$ cat src/rtl/pr_hrav_dispatcher_pkg.sv
// Shared types for the HRAV packet dispatcher: FSM states, TUSER route codes
// and the resolved per-packet target.
package pr_hrav_dispatcher_pkg;

  localparam int TUSER_W = 128;
  localparam int CNT_W   = 32;

  typedef enum logic [2:0] {
    ST_IDLE     = 3'd0,
    ST_FWD_C0   = 3'd1,
    ST_FWD_C1   = 3'd2,
    ST_FWD_ICAP = 3'd3,
    ST_DROP     = 3'd4
  } state_t;

  typedef enum logic [1:0] {
    ROUTE_CORE0 = 2'b00,
    ROUTE_CORE1 = 2'b01,
    ROUTE_ICAP  = 2'b10,
    ROUTE_ANY   = 2'b11
  } route_t;

  typedef enum logic [1:0] {
    TGT_CORE0 = 2'd0,
    TGT_CORE1 = 2'd1,
    TGT_ICAP  = 2'd2,
    TGT_DROP  = 2'd3
  } target_t;

  function automatic state_t fwd_state(target_t t);
    state_t s;
    case (t)
      TGT_CORE0: s = ST_FWD_C0;
      TGT_CORE1: s = ST_FWD_C1;
      TGT_ICAP:  s = ST_FWD_ICAP;
      default:   s = ST_DROP;
    endcase
    return s;
  endfunction

  function automatic logic [CNT_W-1:0] sat_inc(logic [CNT_W-1:0] v);
    return (v == {CNT_W{1'b1}}) ? v : v + 1'b1;
  endfunction

endpackage

$ cat src/rtl/pr_hrav_dispatcher_if.sv
// AXI4-Stream link used for the DMA input and each dispatcher output port.
interface pr_hrav_dispatcher_if #(
  parameter int DATA_WIDTH = 256
) ();
  import pr_hrav_dispatcher_pkg::*;

  logic [DATA_WIDTH-1:0]   tdata;
  logic [DATA_WIDTH/8-1:0] tstrb;
  logic [TUSER_W-1:0]      tuser;
  logic                    tvalid;
  logic                    tlast;
  logic                    tready;

  modport master (output tdata, tstrb, tuser, tvalid, tlast, input tready);
  modport slave  (input tdata, tstrb, tuser, tvalid, tlast, output tready);

endinterface

$ cat src/rtl/pr_hrav_dispatcher_route.sv
// SOP route decode: maps the TUSER route code, core enables and the
// load-balance pointer to a target port.
module pr_hrav_dispatcher_route
  import pr_hrav_dispatcher_pkg::*;
(
  input  route_t  code,
  input  logic    core_0_enb,
  input  logic    core_1_enb,
  input  logic    rr_ptr,
  output target_t target,
  output logic    rr_advance
);

  logic pref_enb;
  logic other_enb;

  assign pref_enb  = rr_ptr ? core_1_enb : core_0_enb;
  assign other_enb = rr_ptr ? core_0_enb : core_1_enb;

  // NOTE: every output gets a default first so no path through the block
  // leaves a value unassigned, which would otherwise infer a latch.
  always_comb begin
    target     = TGT_DROP;
    rr_advance = 1'b0;
    case (code)
      ROUTE_CORE0: target = core_0_enb ? TGT_CORE0 : TGT_DROP;
      ROUTE_CORE1: target = core_1_enb ? TGT_CORE1 : TGT_DROP;
      ROUTE_ICAP:  target = TGT_ICAP;
      default: begin
        if (pref_enb) begin
          target     = rr_ptr ? TGT_CORE1 : TGT_CORE0;
          rr_advance = 1'b1;
        end else if (other_enb) begin
          target     = rr_ptr ? TGT_CORE0 : TGT_CORE1;
          rr_advance = 1'b1;
        end
      end
    endcase
  end

endmodule

$ cat src/rtl/pr_hrav_dispatcher.sv
// HRAV dispatcher: steers DMA packets to scanner core 0/1 or ICAP with
// zero-latency SOP routing, round-robin balancing and drop accounting.
module pr_hrav_dispatcher
  import pr_hrav_dispatcher_pkg::*;
#(
  parameter int C_S_AXIS_DATA_WIDTH = 256,
  parameter int C_M_AXIS_DATA_WIDTH = 256
) (
  input  logic                  ACLK,
  input  logic                  ARESETN,
  input  logic                  core_0_enb,
  input  logic                  core_1_enb,
  pr_hrav_dispatcher_if.slave   s_axis,
  pr_hrav_dispatcher_if.master  core0_m_axis,
  pr_hrav_dispatcher_if.master  core1_m_axis,
  pr_hrav_dispatcher_if.master  icap_m_axis,
  output logic [CNT_W-1:0]      drop_cnt,
  output logic                  rr_ptr
);

  if (C_S_AXIS_DATA_WIDTH != C_M_AXIS_DATA_WIDTH) begin : g_width_check
    $error("pr_hrav_dispatcher: input and output stream widths must match");
  end

  state_t  state;
  target_t sop_target;
  target_t sel;
  logic    sop_rr_advance;
  logic    core_lost;
  logic    s_ready;
  logic    hs;

  pr_hrav_dispatcher_route u_route (
    .code       (route_t'(s_axis.tuser[1:0])),
    .core_0_enb (core_0_enb),
    .core_1_enb (core_1_enb),
    .rr_ptr     (rr_ptr),
    .target     (sop_target),
    .rr_advance (sop_rr_advance)
  );

  // A core losing its enable mid-packet diverts the rest to the drop sink
  // in the same cycle, so no beat reaches a core under reconfiguration.
  always_comb begin
    sel       = TGT_DROP;
    core_lost = 1'b0;
    case (state)
      ST_IDLE:     sel = sop_target;
      ST_FWD_C0: begin
        core_lost = !core_0_enb;
        sel       = core_0_enb ? TGT_CORE0 : TGT_DROP;
      end
      ST_FWD_C1: begin
        core_lost = !core_1_enb;
        sel       = core_1_enb ? TGT_CORE1 : TGT_DROP;
      end
      ST_FWD_ICAP: sel = TGT_ICAP;
      default:     sel = TGT_DROP;
    endcase
  end

  always_comb begin
    s_ready = 1'b0;
    if (ARESETN) begin
      case (sel)
        TGT_CORE0: s_ready = core0_m_axis.tready;
        TGT_CORE1: s_ready = core1_m_axis.tready;
        TGT_ICAP:  s_ready = icap_m_axis.tready;
        default:   s_ready = 1'b1;
      endcase
    end
  end

  assign s_axis.tready = s_ready;
  assign hs            = s_axis.tvalid && s_ready;

  // Payload is broadcast; only TVALID is steered.
  assign core0_m_axis.tdata  = s_axis.tdata;
  assign core0_m_axis.tstrb  = s_axis.tstrb;
  assign core0_m_axis.tuser  = s_axis.tuser;
  assign core0_m_axis.tlast  = s_axis.tlast;
  assign core0_m_axis.tvalid = ARESETN && s_axis.tvalid && (sel == TGT_CORE0);

  assign core1_m_axis.tdata  = s_axis.tdata;
  assign core1_m_axis.tstrb  = s_axis.tstrb;
  assign core1_m_axis.tuser  = s_axis.tuser;
  assign core1_m_axis.tlast  = s_axis.tlast;
  assign core1_m_axis.tvalid = ARESETN && s_axis.tvalid && (sel == TGT_CORE1);

  assign icap_m_axis.tdata   = s_axis.tdata;
  assign icap_m_axis.tstrb   = s_axis.tstrb;
  assign icap_m_axis.tuser   = s_axis.tuser;
  assign icap_m_axis.tlast   = s_axis.tlast;
  assign icap_m_axis.tvalid  = ARESETN && s_axis.tvalid && (sel == TGT_ICAP);

  // NOTE: state is updated with non-blocking assignments and the reset is
  // sampled on the clock edge, so every register sees pre-edge values.
  always_ff @(posedge ACLK) begin
    if (!ARESETN) begin
      state    <= ST_IDLE;
      rr_ptr   <= 1'b0;
      drop_cnt <= '0;
    end else begin
      case (state)
        ST_IDLE: begin
          if (hs) begin
            if (sel == TGT_DROP) drop_cnt <= sat_inc(drop_cnt);
            if (sop_rr_advance)  rr_ptr   <= ~rr_ptr;
            if (!s_axis.tlast)   state    <= fwd_state(sel);
          end
        end
        ST_FWD_C0, ST_FWD_C1: begin
          if (core_lost) begin
            drop_cnt <= sat_inc(drop_cnt);
            state    <= (hs && s_axis.tlast) ? ST_IDLE : ST_DROP;
          end else if (hs && s_axis.tlast) begin
            state <= ST_IDLE;
          end
        end
        default: begin
          if (hs && s_axis.tlast) state <= ST_IDLE;
        end
      endcase
    end
  end

endmodule

$ cat src/flat_wrapper.sv
// flat-port wrapper written by rule: the top's interface ports become plain ports
module pr_hrav_dispatcher_flat import pr_hrav_dispatcher_pkg::*;
#(
  parameter int C_S_AXIS_DATA_WIDTH = 256,
  parameter int C_M_AXIS_DATA_WIDTH = 256
)
  (ACLK, ARESETN, core_0_enb, core_1_enb, drop_cnt, rr_ptr, s_axis_tdata, s_axis_tstrb, s_axis_tuser, s_axis_tvalid, s_axis_tlast, s_axis_tready, core0_m_axis_tdata, core0_m_axis_tstrb, core0_m_axis_tuser, core0_m_axis_tvalid, core0_m_axis_tlast, core0_m_axis_tready, core1_m_axis_tdata, core1_m_axis_tstrb, core1_m_axis_tuser, core1_m_axis_tvalid, core1_m_axis_tlast, core1_m_axis_tready, icap_m_axis_tdata, icap_m_axis_tstrb, icap_m_axis_tuser, icap_m_axis_tvalid, icap_m_axis_tlast, icap_m_axis_tready);
  pr_hrav_dispatcher_if #(.DATA_WIDTH((256))) s_axis_i ();
  pr_hrav_dispatcher_if #(.DATA_WIDTH((256))) core0_m_axis_i ();
  pr_hrav_dispatcher_if #(.DATA_WIDTH((256))) core1_m_axis_i ();
  pr_hrav_dispatcher_if #(.DATA_WIDTH((256))) icap_m_axis_i ();
  input  logic ACLK;
  input  logic ARESETN;
  input  logic core_0_enb;
  input  logic core_1_enb;
  output logic [CNT_W-1:0] drop_cnt;
  output logic rr_ptr;
  input wire logic [$bits(s_axis_i.tdata)-1:0] s_axis_tdata;
  input wire logic [$bits(s_axis_i.tstrb)-1:0] s_axis_tstrb;
  input wire logic [$bits(s_axis_i.tuser)-1:0] s_axis_tuser;
  input wire logic [$bits(s_axis_i.tvalid)-1:0] s_axis_tvalid;
  input wire logic [$bits(s_axis_i.tlast)-1:0] s_axis_tlast;
  output wire logic [$bits(s_axis_i.tready)-1:0] s_axis_tready;
  output wire logic [$bits(core0_m_axis_i.tdata)-1:0] core0_m_axis_tdata;
  output wire logic [$bits(core0_m_axis_i.tstrb)-1:0] core0_m_axis_tstrb;
  output wire logic [$bits(core0_m_axis_i.tuser)-1:0] core0_m_axis_tuser;
  output wire logic [$bits(core0_m_axis_i.tvalid)-1:0] core0_m_axis_tvalid;
  output wire logic [$bits(core0_m_axis_i.tlast)-1:0] core0_m_axis_tlast;
  input wire logic [$bits(core0_m_axis_i.tready)-1:0] core0_m_axis_tready;
  output wire logic [$bits(core1_m_axis_i.tdata)-1:0] core1_m_axis_tdata;
  output wire logic [$bits(core1_m_axis_i.tstrb)-1:0] core1_m_axis_tstrb;
  output wire logic [$bits(core1_m_axis_i.tuser)-1:0] core1_m_axis_tuser;
  output wire logic [$bits(core1_m_axis_i.tvalid)-1:0] core1_m_axis_tvalid;
  output wire logic [$bits(core1_m_axis_i.tlast)-1:0] core1_m_axis_tlast;
  input wire logic [$bits(core1_m_axis_i.tready)-1:0] core1_m_axis_tready;
  output wire logic [$bits(icap_m_axis_i.tdata)-1:0] icap_m_axis_tdata;
  output wire logic [$bits(icap_m_axis_i.tstrb)-1:0] icap_m_axis_tstrb;
  output wire logic [$bits(icap_m_axis_i.tuser)-1:0] icap_m_axis_tuser;
  output wire logic [$bits(icap_m_axis_i.tvalid)-1:0] icap_m_axis_tvalid;
  output wire logic [$bits(icap_m_axis_i.tlast)-1:0] icap_m_axis_tlast;
  input wire logic [$bits(icap_m_axis_i.tready)-1:0] icap_m_axis_tready;
  assign s_axis_i.tdata = s_axis_tdata;
  assign s_axis_i.tstrb = s_axis_tstrb;
  assign s_axis_i.tuser = s_axis_tuser;
  assign s_axis_i.tvalid = s_axis_tvalid;
  assign s_axis_i.tlast = s_axis_tlast;
  assign s_axis_tready = s_axis_i.tready;
  assign core0_m_axis_tdata = core0_m_axis_i.tdata;
  assign core0_m_axis_tstrb = core0_m_axis_i.tstrb;
  assign core0_m_axis_tuser = core0_m_axis_i.tuser;
  assign core0_m_axis_tvalid = core0_m_axis_i.tvalid;
  assign core0_m_axis_tlast = core0_m_axis_i.tlast;
  assign core0_m_axis_i.tready = core0_m_axis_tready;
  assign core1_m_axis_tdata = core1_m_axis_i.tdata;
  assign core1_m_axis_tstrb = core1_m_axis_i.tstrb;
  assign core1_m_axis_tuser = core1_m_axis_i.tuser;
  assign core1_m_axis_tvalid = core1_m_axis_i.tvalid;
  assign core1_m_axis_tlast = core1_m_axis_i.tlast;
  assign core1_m_axis_i.tready = core1_m_axis_tready;
  assign icap_m_axis_tdata = icap_m_axis_i.tdata;
  assign icap_m_axis_tstrb = icap_m_axis_i.tstrb;
  assign icap_m_axis_tuser = icap_m_axis_i.tuser;
  assign icap_m_axis_tvalid = icap_m_axis_i.tvalid;
  assign icap_m_axis_tlast = icap_m_axis_i.tlast;
  assign icap_m_axis_i.tready = icap_m_axis_tready;
  pr_hrav_dispatcher #(.C_S_AXIS_DATA_WIDTH(C_S_AXIS_DATA_WIDTH), .C_M_AXIS_DATA_WIDTH(C_M_AXIS_DATA_WIDTH)) u_core (.ACLK(ACLK), .ARESETN(ARESETN), .core_0_enb(core_0_enb), .core_1_enb(core_1_enb), .s_axis(s_axis_i), .core0_m_axis(core0_m_axis_i), .core1_m_axis(core1_m_axis_i), .icap_m_axis(icap_m_axis_i), .drop_cnt(drop_cnt), .rr_ptr(rr_ptr));
endmodule
$ cat config.mk
export PLATFORM = asap7
export DESIGN_NAME = pr_hrav_dispatcher_flat
export DESIGN_NICKNAME = d
export VERILOG_FILES = /design/src/rtl/pr_hrav_dispatcher_pkg.sv /design/src/rtl/pr_hrav_dispatcher_if.sv /design/src/rtl/pr_hrav_dispatcher_route.sv /design/src/rtl/pr_hrav_dispatcher.sv /design/src/flat_wrapper.sv
export SDC_FILE = /design/constraint.sdc
export NUM_CORES = 1
export LEC_CHECK = 0
export ABC_AREA = 1
export BUFFER_PORTS_ARGS = -buffer_cell BUFx2_ASAP7_75t_R
export CAP_MARGIN = 20
export CORE_AREA = 1 1 57.4 57.6
export CORNER = TC
export CTS_CLUSTER_SIZE = 8
export DETAILED_ROUTE_END_ITERATION = 8
export DIE_AREA = 0 0 58.4 58.6
export PLACE_DENSITY_LB_ADDON = 0.15
export SYNTH_ARGS = -nofsm -noshare
export SYNTH_HDL_FRONTEND = slang
export SYNTH_SLANG_ARGS = --single-unit
$ cat constraint.sdc
# times in ps, capacitances in fF
create_clock -name ACLK -period 460 [get_ports ACLK]
set_input_delay 46 -clock ACLK [delete_from_list [all_inputs] [get_ports ACLK]]
set_output_delay 46 -clock ACLK [all_outputs]
set_load 0.5 [all_outputs]
==> Word-level counts from Yosys, hierarchy flattened <==
Index checks and enable logic that the tools add are counted.
{ "totals": {"ram_bits": 0, "output_inout_bits": 1288, "in_bits": 425, "ff_bits": 36, "rom_bits": 0, "latch_bits": 0, "memories": 0} }
{ "op_classes": {"mux": 28, "add_sub_neg": 1, "shift": 0, "n_bitwise": 1, "magnitude_cmp": 0, "n_div": 0, "eq_ne": 13, "mul": 0, "n_reduce_logical": 17} }
{ "op_table": {"columns": ["cell", "n"], "rows": [
  ["$mux 32", 4],
  ["$pmux 32 s2", 1],
  ["$add 32x1->32 const B", 1],
  ["$eq 32x32->1 const B", 1],
  ["$mux 3", 5],
  ["$pmux 3 s3", 1],
  ["$mux 1", 8],
  ["$mux 2", 4],
  ["$pmux 2 s4", 1],
  ["$eq 2x2->1 const B", 3],
  ["$eq 3x2->1 const B", 2],
  ["$logic_and 1x1->1", 6],
  ["$ne 2x1->1 const B", 3],
  ["$pmux 2 s3", 1],
  ["$pmux 3 s2", 1],
  ["$eq 2x1->1 const B", 2],
  ["$logic_not 2->1", 2],
  ["$reduce_and 4->1", 1],
  ["$eq 3x1->1 const B", 1],
  ["$logic_not 3->1", 1],
  ["$pmux 1 s3", 1],
  ["$reduce_and 3->1", 1],
  ["$reduce_or 3->1", 1],
  ["$logic_not 1->1", 2],
  ["other kinds (6)", 6]
]} }

==> Longest topological paths before layout <==
Gate-level depths: netlist of the first run.
{ "depth": {"ltp_word": 13, "mapped_depth": 14} }

==> Hierarchy <==
Synthesis of the first run repeated with hierarchy kept, for this count alone.
{ "hier_totals": {"hier_cells": 1596, "area_unflattened_um2": 135.011} }
{ "by_module_without_submodules": {"columns": ["module", "seq_area_each_um2", "area_each_um2", "cells_each", "n_inst"], "rows": [
  ["pr_hrav_dispatcher", 10.498, 133.859, 1585, 1],
  ["pr_hrav_dispatcher_route", 0.000, 1.152, 11, 1]
]} }

==> Worst setup path before layout of the first run <==
Ideal clock, no wire load.
{ "synth_path": {"path_type": "register to register", "start": "register u_core.state[2]", "end": "register u_core.drop_cnt[15]", "synth_period_minus_slack_ps": 361.0, "path_stages_with_launch": 13, "setup_ps": 20.3, "t_arrival_ps": 340.7, "slack_ps": 99.0, "path_cell_list": "DFFHQNx1 NAND2x2 NOR3x1 NOR2x1 OAI21x1 INVx3 AOI21x1 NOR2x1 AOI21x1 OAI21x1 BUFx6f OAI21x1 NOR2x2"} }
{ "synth_between": {"elab_chain_cells": 8, "word_cells_on_any_way": 20, "cone_classes": "eq/ne (9); mux (5); reduce/logical (6)"} }
{ "synth_rtl": {"columns": ["element", "line_no", "text"], "rows": [
  ["start, declared", "pr_hrav_dispatcher.sv:25", "state_t state;"],
  ["start signal, assigned", "pr_hrav_dispatcher.sv:109", "if (!s_axis.tlast) state <= fwd_state(sel);"],
  ["start signal, assigned", "pr_hrav_dispatcher.sv:115", "state <= (hs && s_axis.tlast) ? ST_IDLE : ST_DROP;"],
  ["$eq 3x2->1, or another cell as far along", "pr_hrav_dispatcher.sv:47", "case (state)"],
  ["$pmux 2 s4", "pr_hrav_dispatcher.sv:47", null],
  ["$eq 2x2->1, or another cell as far along", "pr_hrav_dispatcher.sv:65", "case (sel)"],
  ["$pmux 1 s3", "pr_hrav_dispatcher.sv:65", null],
  ["$mux 1", "pr_hrav_dispatcher.sv:64", "if (ARESETN) begin"],
  ["$logic_and 1x1->1", "pr_hrav_dispatcher.sv:75", "assign hs = s_axis.tvalid && s_ready;"],
  ["$ne 2x1->1 (no line)", null, null],
  ["$reduce_and 4->1 (no line)", null, null],
  ["end signal, assigned", "pr_hrav_dispatcher.sv:107", "if (sel == TGT_DROP) drop_cnt <= sat_inc(drop_cnt);"],
  ["end signal, assigned", "pr_hrav_dispatcher.sv:114", "drop_cnt <= sat_inc(drop_cnt);"],
  ["end, declared", "pr_hrav_dispatcher.sv:17", "output logic [CNT_W-1:0] drop_cnt,"]
]} }
Parallel ways exist; a longest one is shown, timed or not.
A chain may end at the register's enable or synchronous reset.

==> Worst setup path in the final report of the first run <==
{ "layout_path": {"start": "register u_core.state[2]", "end": "register u_core.drop_cnt[16]"} }
The elaborated chain is that of the path after synthesis.

==> tab_implementation.tex, run 1 <==
\begin{tabular}{lr}
\hline
Metric & Value \\
\hline
\multicolumn{2}{l}{\textbf{Timing}} \\
Period utilization & 85.95\% \\
Max-slew violation count & 0 \\
Setup repair after global routing missed its margin & no \\
Slew at the pin closest to its max-slew limit & between 100 and 150 ps \\
Fin. Hold Viols & 0 \\
Final number of setup-violating endpoints & 0 \\
Maximum operating frequency & 2.529 GHz \\
Post-layout minimum cycle time & 395.4 ps \\
Post-Route Setup TNS & 0 ps \\
Relative slew slack & 67.64\% \\
Worst clock skew & 2.852 ps \\
\multicolumn{2}{l}{\textbf{Power and ir drop}} \\
Final Power & 0.2796 mW \\
Total leakage power & 45.79 nW \\
P per Cell Area & 4099 nW/um2 \\
Worst vdd rail ir drop & about 0.0016 V \\
\multicolumn{2}{l}{\textbf{Clock network}} \\
Post CTS Setup Buffer Count & 0 \\
Reg clk slew, reported paths & about 11 ps \\
Resize count post-CTS & 0 \\
CTS Root Cell & BUFx16f\_ASAP7\_75t\_R \\
Clock latency on the worst-skew pair & 43 ps \\
Num CTS Buffers & 5 \\
Number of buffers added to fix hold violations after cts & 0 \\
Clock tree buffer depth & 2 \\
TritonCTS clock tree & built \\
Maximum level of the CTS H-tree & 2 \\
Clock sinks & 36 \\
\multicolumn{2}{l}{\textbf{Logic synthesis}} \\
Share of synthesized registers carrying an async set or reset & 0\% \\
Synthesized-area fraction occupied by ao, oa, aoi and oai cells & approximately 8.8\% \\
Basic-gate share of the synthesized area counting and, or, nand and nor cells & a little under an eighth \\
Seq/Total Area, Yosys & roughly 7.7\% \\
XOR/XNOR share of the synthesized area & 0.9451\% \\
Synth area leaders & BUFx2\_ASAP7\_75t\_R (67\%), DFFHQNx1\_ASAP7\_75t\_R (7.7\%), AOI21x1\_ASAP7\_75t\_R (4.1\%), OAI21x1\_ASAP7\_75t\_R (3.2\%), NOR2x1\_ASAP7\_75t\_R (3.2\%) \\
Fraction of post-synthesis cell area in the top cell type by area & between 60\% and 70\% \\
Unique cell type count in the Yosys netlist & 33 \\
Synth area leader & BUFx2\_ASAP7\_75t\_R \\
Average instance area after synthesis & 0.08298 um2 \\
Register bit count reported by yosys & 36 \\
Combinational family with the most area after synthesis & buffers and inverters \\
YS warnings & 1 \\
Dominant synthesized flop cell & DFFHQNx1\_ASAP7\_75t\_R \\
Count of mapped cells out of synthesis & 1636 \\
Post-synthesis instance area & 135.8 um2 \\
Adder and majority cell fraction of the synthesized area & 0\% \\
Syn nets & 2061 \\
\multicolumn{2}{l}{\textbf{Worst setup path}} \\
Critical Path Max Stage Delay & approximately 73 ps \\
Slowest cell on the critical path & DFFHQNx1\_ASAP7\_75t\_R \\
CP max FO & 27 \\
Arrival time of data at the critical path endpoint & 432 ps \\
Worst setup path class & reg2reg \\
Cell occurring most often along the worst timing path & OAI21x1\_ASAP7\_75t\_R \\
Kind of end point of the critical path & flop \\
Required time of the worst setup path & 497 ps \\
Critical Path, Cell by Cell & NAND2x2 > NOR2x1 > NAND2x1 > OAI21x1 > NOR2x2 > AND3x2 > INVx2 > AOI21x1 > OAI21x1 > BUFx10 > OAI21x1 > NOR2x2 \\
Type of origin of the critical path & flop \\
\multicolumn{2}{l}{\textbf{Detailed routing}} \\
Number of nets with antenna violations after routing & 0 \\
Router iterations before antenna repair & 5 \\
Drt wl/cell & roughly 14 um \\
Via count & around 7000 \\
Mean number of vias per cell & roughly 6.5 \\
DRC Markers & 0 \\
Aggregate routed wire length & 15460 um \\
Initial drt markers & between 100 and 150 \\
\multicolumn{2}{l}{\textbf{Final layout}} \\
Fraction of layout instances using a drive strength above 1 & 26.41\% \\
Leading cell type in the layout, fill and taps excluded & INVx1\_ASAP7\_75t\_R \\
Antenna diode count & 0 \\
Final layout net count & 867 \\
Top library cells by usage in the layout, fill and taps aside & INVx1\_ASAP7\_75t\_R (59), BUFx2\_ASAP7\_75t\_R (58), NOR2x1\_ASAP7\_75t\_R (49) \\
P\&R area growth vs syn & -49.76\% \\
\multicolumn{2}{l}{\textbf{Flow run}} \\
Max-Cap Viols & 0 \\
\multicolumn{2}{l}{\textbf{GRT}} \\
Wire length of the first global-routing pass & 16600 um \\
Maximum number of pins on one net before global-route repair & 28 \\
Vias in the first global route & 5789 \\
GRT Util Overall & 5.104\% \\
Grt total ovfl & 0 \\
\multicolumn{2}{l}{\textbf{Run status}} \\
Run status & finished, final reports clean \\
\multicolumn{2}{l}{\textbf{Floorplanning}} \\
Initial core utilization & under 10\% \\
Die ar. & 3422 um2 \\
Number of placed I/O pins & 1713 \\
Die width & 58.40 um \\
Standard-cell rows & 209 \\
Die height & 58.60 um \\
Core region area & 3178 um2 \\
\multicolumn{2}{l}{\textbf{Hold path}} \\
Hold crit path type & in2reg \\
\multicolumn{2}{l}{\textbf{Placed design}} \\
Buffers on Ports & 56 \\
Final GP Congestion & 0.5332 \\
Detailed-placement wirelength estimate & roughly 14000 um \\
\hline
\end{tabular}
[routing by layer]
layer  wire length (um)  track usage (%)  vias up
M6                 1173            3.733      147
M7                  571            1.618        -
M1                    -                -     1344
M4                 5595            10.40     1993
M5                 4978            9.544      618
M2                 1363            2.423     2125
M3                 1774            2.493      756
[path summary, 6_finish.rpt]
check	depth (start not counted)	slack (ps)	startpoint	to
worst max-delay path	12	65	u_core.state[2]	u_core.drop_cnt[16]
worst min-delay path	4	57	s_axis_tlast	u_core.state[1]
worst max register to register	12	65	u_core.state[2]	u_core.drop_cnt[16]
worst min register to register	1	59	u_core.drop_cnt[4]	u_core.drop_cnt[4]
[area by class of cell]
cell class,count,area [um2]
fill,10846,3110
multi-input combinational,261,28.94
tap,629,18.34
sequential,36,10.50
timing repair buffer,66,5.190
inverter,72,3.368
clock buffer,8,1.866
[critical path: cells and delay by family (launching register included)]
family                 cells  cell delay, ps
AOI/OAI and AO/OA          4              91
buffers and inverters      2              39
DFF                        1              73
and+or+nand+nor            6             158
[logic make-up (layout without fill, tap and decap cells)]
kind of cell,after synthesis,count (layout)
flip-flops,36,36
XOR/XNOR,8,8
AND/OR/NAND/NOR,149,149
AO/OA/AOI/OAI,104,104
buffers and inverters,1339,146
[cell usage after synthesis (11+ instances only)]
cell	instances
BUFx2_ASAP7_75t_R	1256
INVx1_ASAP7_75t_R	59
NOR2x1_ASAP7_75t_R	49
AOI21x1_ASAP7_75t_R	48
OAI21x1_ASAP7_75t_R	37
DFFHQNx1_ASAP7_75t_R	36
NAND2x1_ASAP7_75t_R	35
NAND3x1_ASAP7_75t_R	14
AND3x1_ASAP7_75t_R	13
AO21x1_ASAP7_75t_R	11
INVx2_ASAP7_75t_R	11
[sequential cells by signal (all words and copies together) (netlist names)]
register and count:
u_core.drop_cnt 32, u_core.state 3, u_core.rr_ptr 1
[power by group]
part           internal [mW]  switching (mW)
Sequential            0.0951         0.00157
Clock                 0.0832          0.0439
Combinational         0.0182          0.0375
[metrics by stage]
| stage | setup slack, ps | instance area, um2 | instances | util, % | hold WS [ps] |
|---|---|---|---|---|---|
| 4_1_cts | 69.87 | 68.21 | 1072 | 2.146 | 59.35 |
| 3_3_place_gp | 55.88 | 66.34 | 1064 | 2.087 | 58.67 |
| 6_report | 64.63 | 68.21 | 1072 | 2.146 | 56.97 |
| 5_1_grt | 40.51 | 68.21 | 1072 | 2.146 | 60.76 |
| 3_5_place_dp | 59.94 | 66.34 | 1064 | 2.087 | 59.11 |
| 2_1_floorplan | 98.99 | 135.8 | 1636 | - | 56.48 |
Note: power is estimated with default switching activity, not from simulation.
==> run 2: changes to the inputs <==
Settings changed: CELL_PAD_IN_SITES_DETAIL_PLACEMENT set to 0, CELL_PAD_IN_SITES_GLOBAL_PLACEMENT set to 1, CORE_AREA 1 1 57.4 57.6 to 1 1 57 57.2, DIE_AREA 0 0 58.4 58.6 to 0 0 58 58.2.
==> run 2 against run 1 <==
Critical endpoint is now u_core.drop_cnt[2]. Clock skew grew 0.54 ps. Sequential cell count stayed put. First-iteration DRC count is 43% higher. Setup slack got worse by 14 ps. Fmax down 3.4%. Highest routed layer unchanged. Routed wire length is 7.7% lower.
==> tab_implementation.tex, run 2 (synthesized netlist as in run 1, its figures left out) <==
\begin{tabular}{lr}
\hline
Metric & Value \\
\hline
\multicolumn{2}{l}{\textbf{Run status}} \\
Run status & finished, final reports clean \\
\multicolumn{2}{l}{\textbf{Floorplanning}} \\
Die ar. & 3376 um2 \\
Core region area & 3127 um2 \\
Initial core utilization & 4.342\% \\
Number of placed I/O pins & between 1500 and 2000 \\
Die width & approximately 58 um \\
Die height & 58.20 um \\
Standard-cell rows & 207 \\
\multicolumn{2}{l}{\textbf{Detailed routing}} \\
Drt wl/cell & 13.28 um \\
Mean number of vias per cell & 6.445 \\
Via count & between 6000 and 7000 \\
DRC Markers & 0 \\
Number of nets with antenna violations after routing & 0 \\
Aggregate routed wire length & approximately 14000 um \\
Initial drt markers & between 150 and 200 \\
Router iterations before antenna repair & 4 \\
\multicolumn{2}{l}{\textbf{Final layout}} \\
Registers with the most flip-flops & u\_core.drop\_cnt (32), u\_core.state (3), u\_core.rr\_ptr (1) \\
Core Util, Final & between 2 and 2.5\% \\
Top library cells by usage in the layout, fill and taps aside & INVx1\_ASAP7\_75t\_R (59), BUFx2\_ASAP7\_75t\_R (58), NOR2x1\_ASAP7\_75t\_R (49) \\
P\&R area growth vs syn & -49.22\% \\
Final layout net count & 876 \\
Register name with the most flops & u\_core.drop\_cnt \\
Fraction of layout instances using a drive strength above 1 & between 20 and 30\% \\
Number of fillers in the final layout & approximately 10000 \\
Largest register FFs & 32 \\
Antenna diode count & 0 \\
Final non-filler cell area & 68.93 um2 \\
Final standard cell count with taps included and fillers excluded & 1075 \\
Leading cell type in the layout, fill and taps excluded & INVx1\_ASAP7\_75t\_R \\
\multicolumn{2}{l}{\textbf{Placed design}} \\
Post-Place Cell Area & roughly 67 um2 \\
Buffers on Ports & 56 \\
Detailed-placement wirelength estimate & 13380 um \\
Worst setup slack before clock tree synthesis & 20.48 ps \\
Post-placement cell count & 1063 \\
Final GP Congestion & 0.5277 \\
\multicolumn{2}{l}{\textbf{Worst setup path}} \\
Type of origin of the critical path & flop \\
Cells on worst reg2reg path & 13 \\
Cell occurring most often along the worst timing path & OAI21x1\_ASAP7\_75t\_R \\
CP max FO & 13 \\
Required time of the worst setup path & 492 ps \\
Largest delay share family, worst path & simple AND/OR/NAND/NOR gates \\
Critical Path, Cell by Cell & NAND2x2 > NOR2x1 > NAND2x1 > OAI21x1 > NOR2x2 > AND3x2 > INVx2 > AOI21x1 > OAI21x1 > BUFx6f > BUFx6f > OAI21x1 > AOI21x1 \\
Worst setup path class & reg2reg \\
Slowest cell on the critical path & DFFHQNx1\_ASAP7\_75t\_R \\
Critical Path Stages & 13 \\
Kind of end point of the critical path & flop \\
Critical Path Max Stage Delay & 73 ps \\
Arrival time of data at the critical path endpoint & 442 ps \\
Buffers \& Inverters on Critical Path & 3 \\
\multicolumn{2}{l}{\textbf{Flow run}} \\
Max-Cap Viols & 0 \\
\multicolumn{2}{l}{\textbf{Timing}} \\
Max-slew violation count & 0 \\
Maximum operating frequency & approximately 2.4 GHz \\
Slew at the pin closest to its max-slew limit & 234.5 ps \\
Crit path setup slack, layout & 50.79 ps \\
Relative slew slack & 26.72\% \\
Post-layout minimum cycle time & 409.2 ps \\
Setup repair after global routing missed its margin & no \\
Post-Route Setup TNS & 0 ps \\
Post-Route Hold Slack & 59.62 ps \\
Worst clock skew & 3.391 ps \\
Period utilization & about nine tenths \\
Fin. Hold Viols & 0 \\
Final number of setup-violating endpoints & 0 \\
\multicolumn{2}{l}{\textbf{Hold path}} \\
Hold crit path type & in2reg \\
Cell count of the worst hold path & 3 \\
\multicolumn{2}{l}{\textbf{Clock network}} \\
Maximum level of the CTS H-tree & 2 \\
CTS Root Cell & BUFx16f\_ASAP7\_75t\_R \\
Clock latency on the worst-skew pair & 46 ps \\
Resize count post-CTS & 0 \\
Reg clk slew, reported paths & 12 ps \\
Clock sinks & 36 \\
Clock tree buffer depth & 2 \\
Num CTS Buffers & 5 \\
TritonCTS clock tree & built \\
Number of buffers added to fix hold violations after cts & 0 \\
\multicolumn{2}{l}{\textbf{Power and ir drop}} \\
Worst vdd rail ir drop & between 0.0015 and 0.002 V \\
Final Power & 0.2877 mW \\
Total leakage power & 47.80 nW \\
P per Cell Area & 4173 nW/um2 \\
\multicolumn{2}{l}{\textbf{GRT}} \\
Vias in the first global route & 5629 \\
Global-route M2 utilization & 3.042\% \\
Wire length of the first global-routing pass & about 15000 um \\
Maximum number of pins on one net before global-route repair & 21 \\
GR Util M4 & 9.845\% \\
GRT Util Overall & 4.812\% \\
Grt total ovfl & 0 \\
M3 Resource Use GR & 2.164\% \\
Most utilized layer in the global route result & M4 \\
\hline
\end{tabular}
run 2: cell count changes in the layout (fill, tap and decap cells not counted), sizes merged:
cell,delta
BUF,+9
run 2: final timing paths:
check,from,end,slack [ps]
setup / recovery,u_core.state[2],u_core.drop_cnt[2],51
hold / removal,s_axis_tlast,u_core.state[2],60
setup reg to reg,u_core.state[2],u_core.drop_cnt[2],51
hold reg to reg,u_core.drop_cnt[4],u_core.drop_cnt[4],61
run 2: final cells by class:
cell class                      count  area (um2)  area share (%)
Sequential cell                    36       10.50           15.23
Timing Repair Buffer               75       6.094           8.841
Tap cell                          623       18.17           26.35
Multi-Input combinational cell    261       28.94           41.98
Inverter                           72       3.368           4.886
Clock buffer                        8       1.866           2.707
run 2: where the power goes:
group | leakage [nW] | switching [mW] | internal (mW)
sequential | 7.87 | 0.00160 | 0.0951
combinational | 37.1 | 0.0397 | 0.0219
clock | 2.83 | 0.0463 | 0.0831
run 2: tightest hold or removal path: stages:
cell and delay [ps]:
BUFx2_ASAP7_75t_R 26, AO22x1_ASAP7_75t_R 31, AOI21x1_ASAP7_75t_R 10
run 2: what timing repair did:
item	CTS	global route
endpoints found under the hold margin	0	0
endpoints found under the setup margin	0	11
setup buffers	0	4
run 2: layer usage:
layer / part of all wire, % / vias to the layer above / wire (um)
M6: 5.8 / 123 / 831
M3: 11 / 736 / 1545
M7: 2.9 / - / 417
M2: 12 / 2243 / 1671
M1: - / 1362 / -
M5: 32 / 542 / 4580
M4: 37 / 1922 / 5225
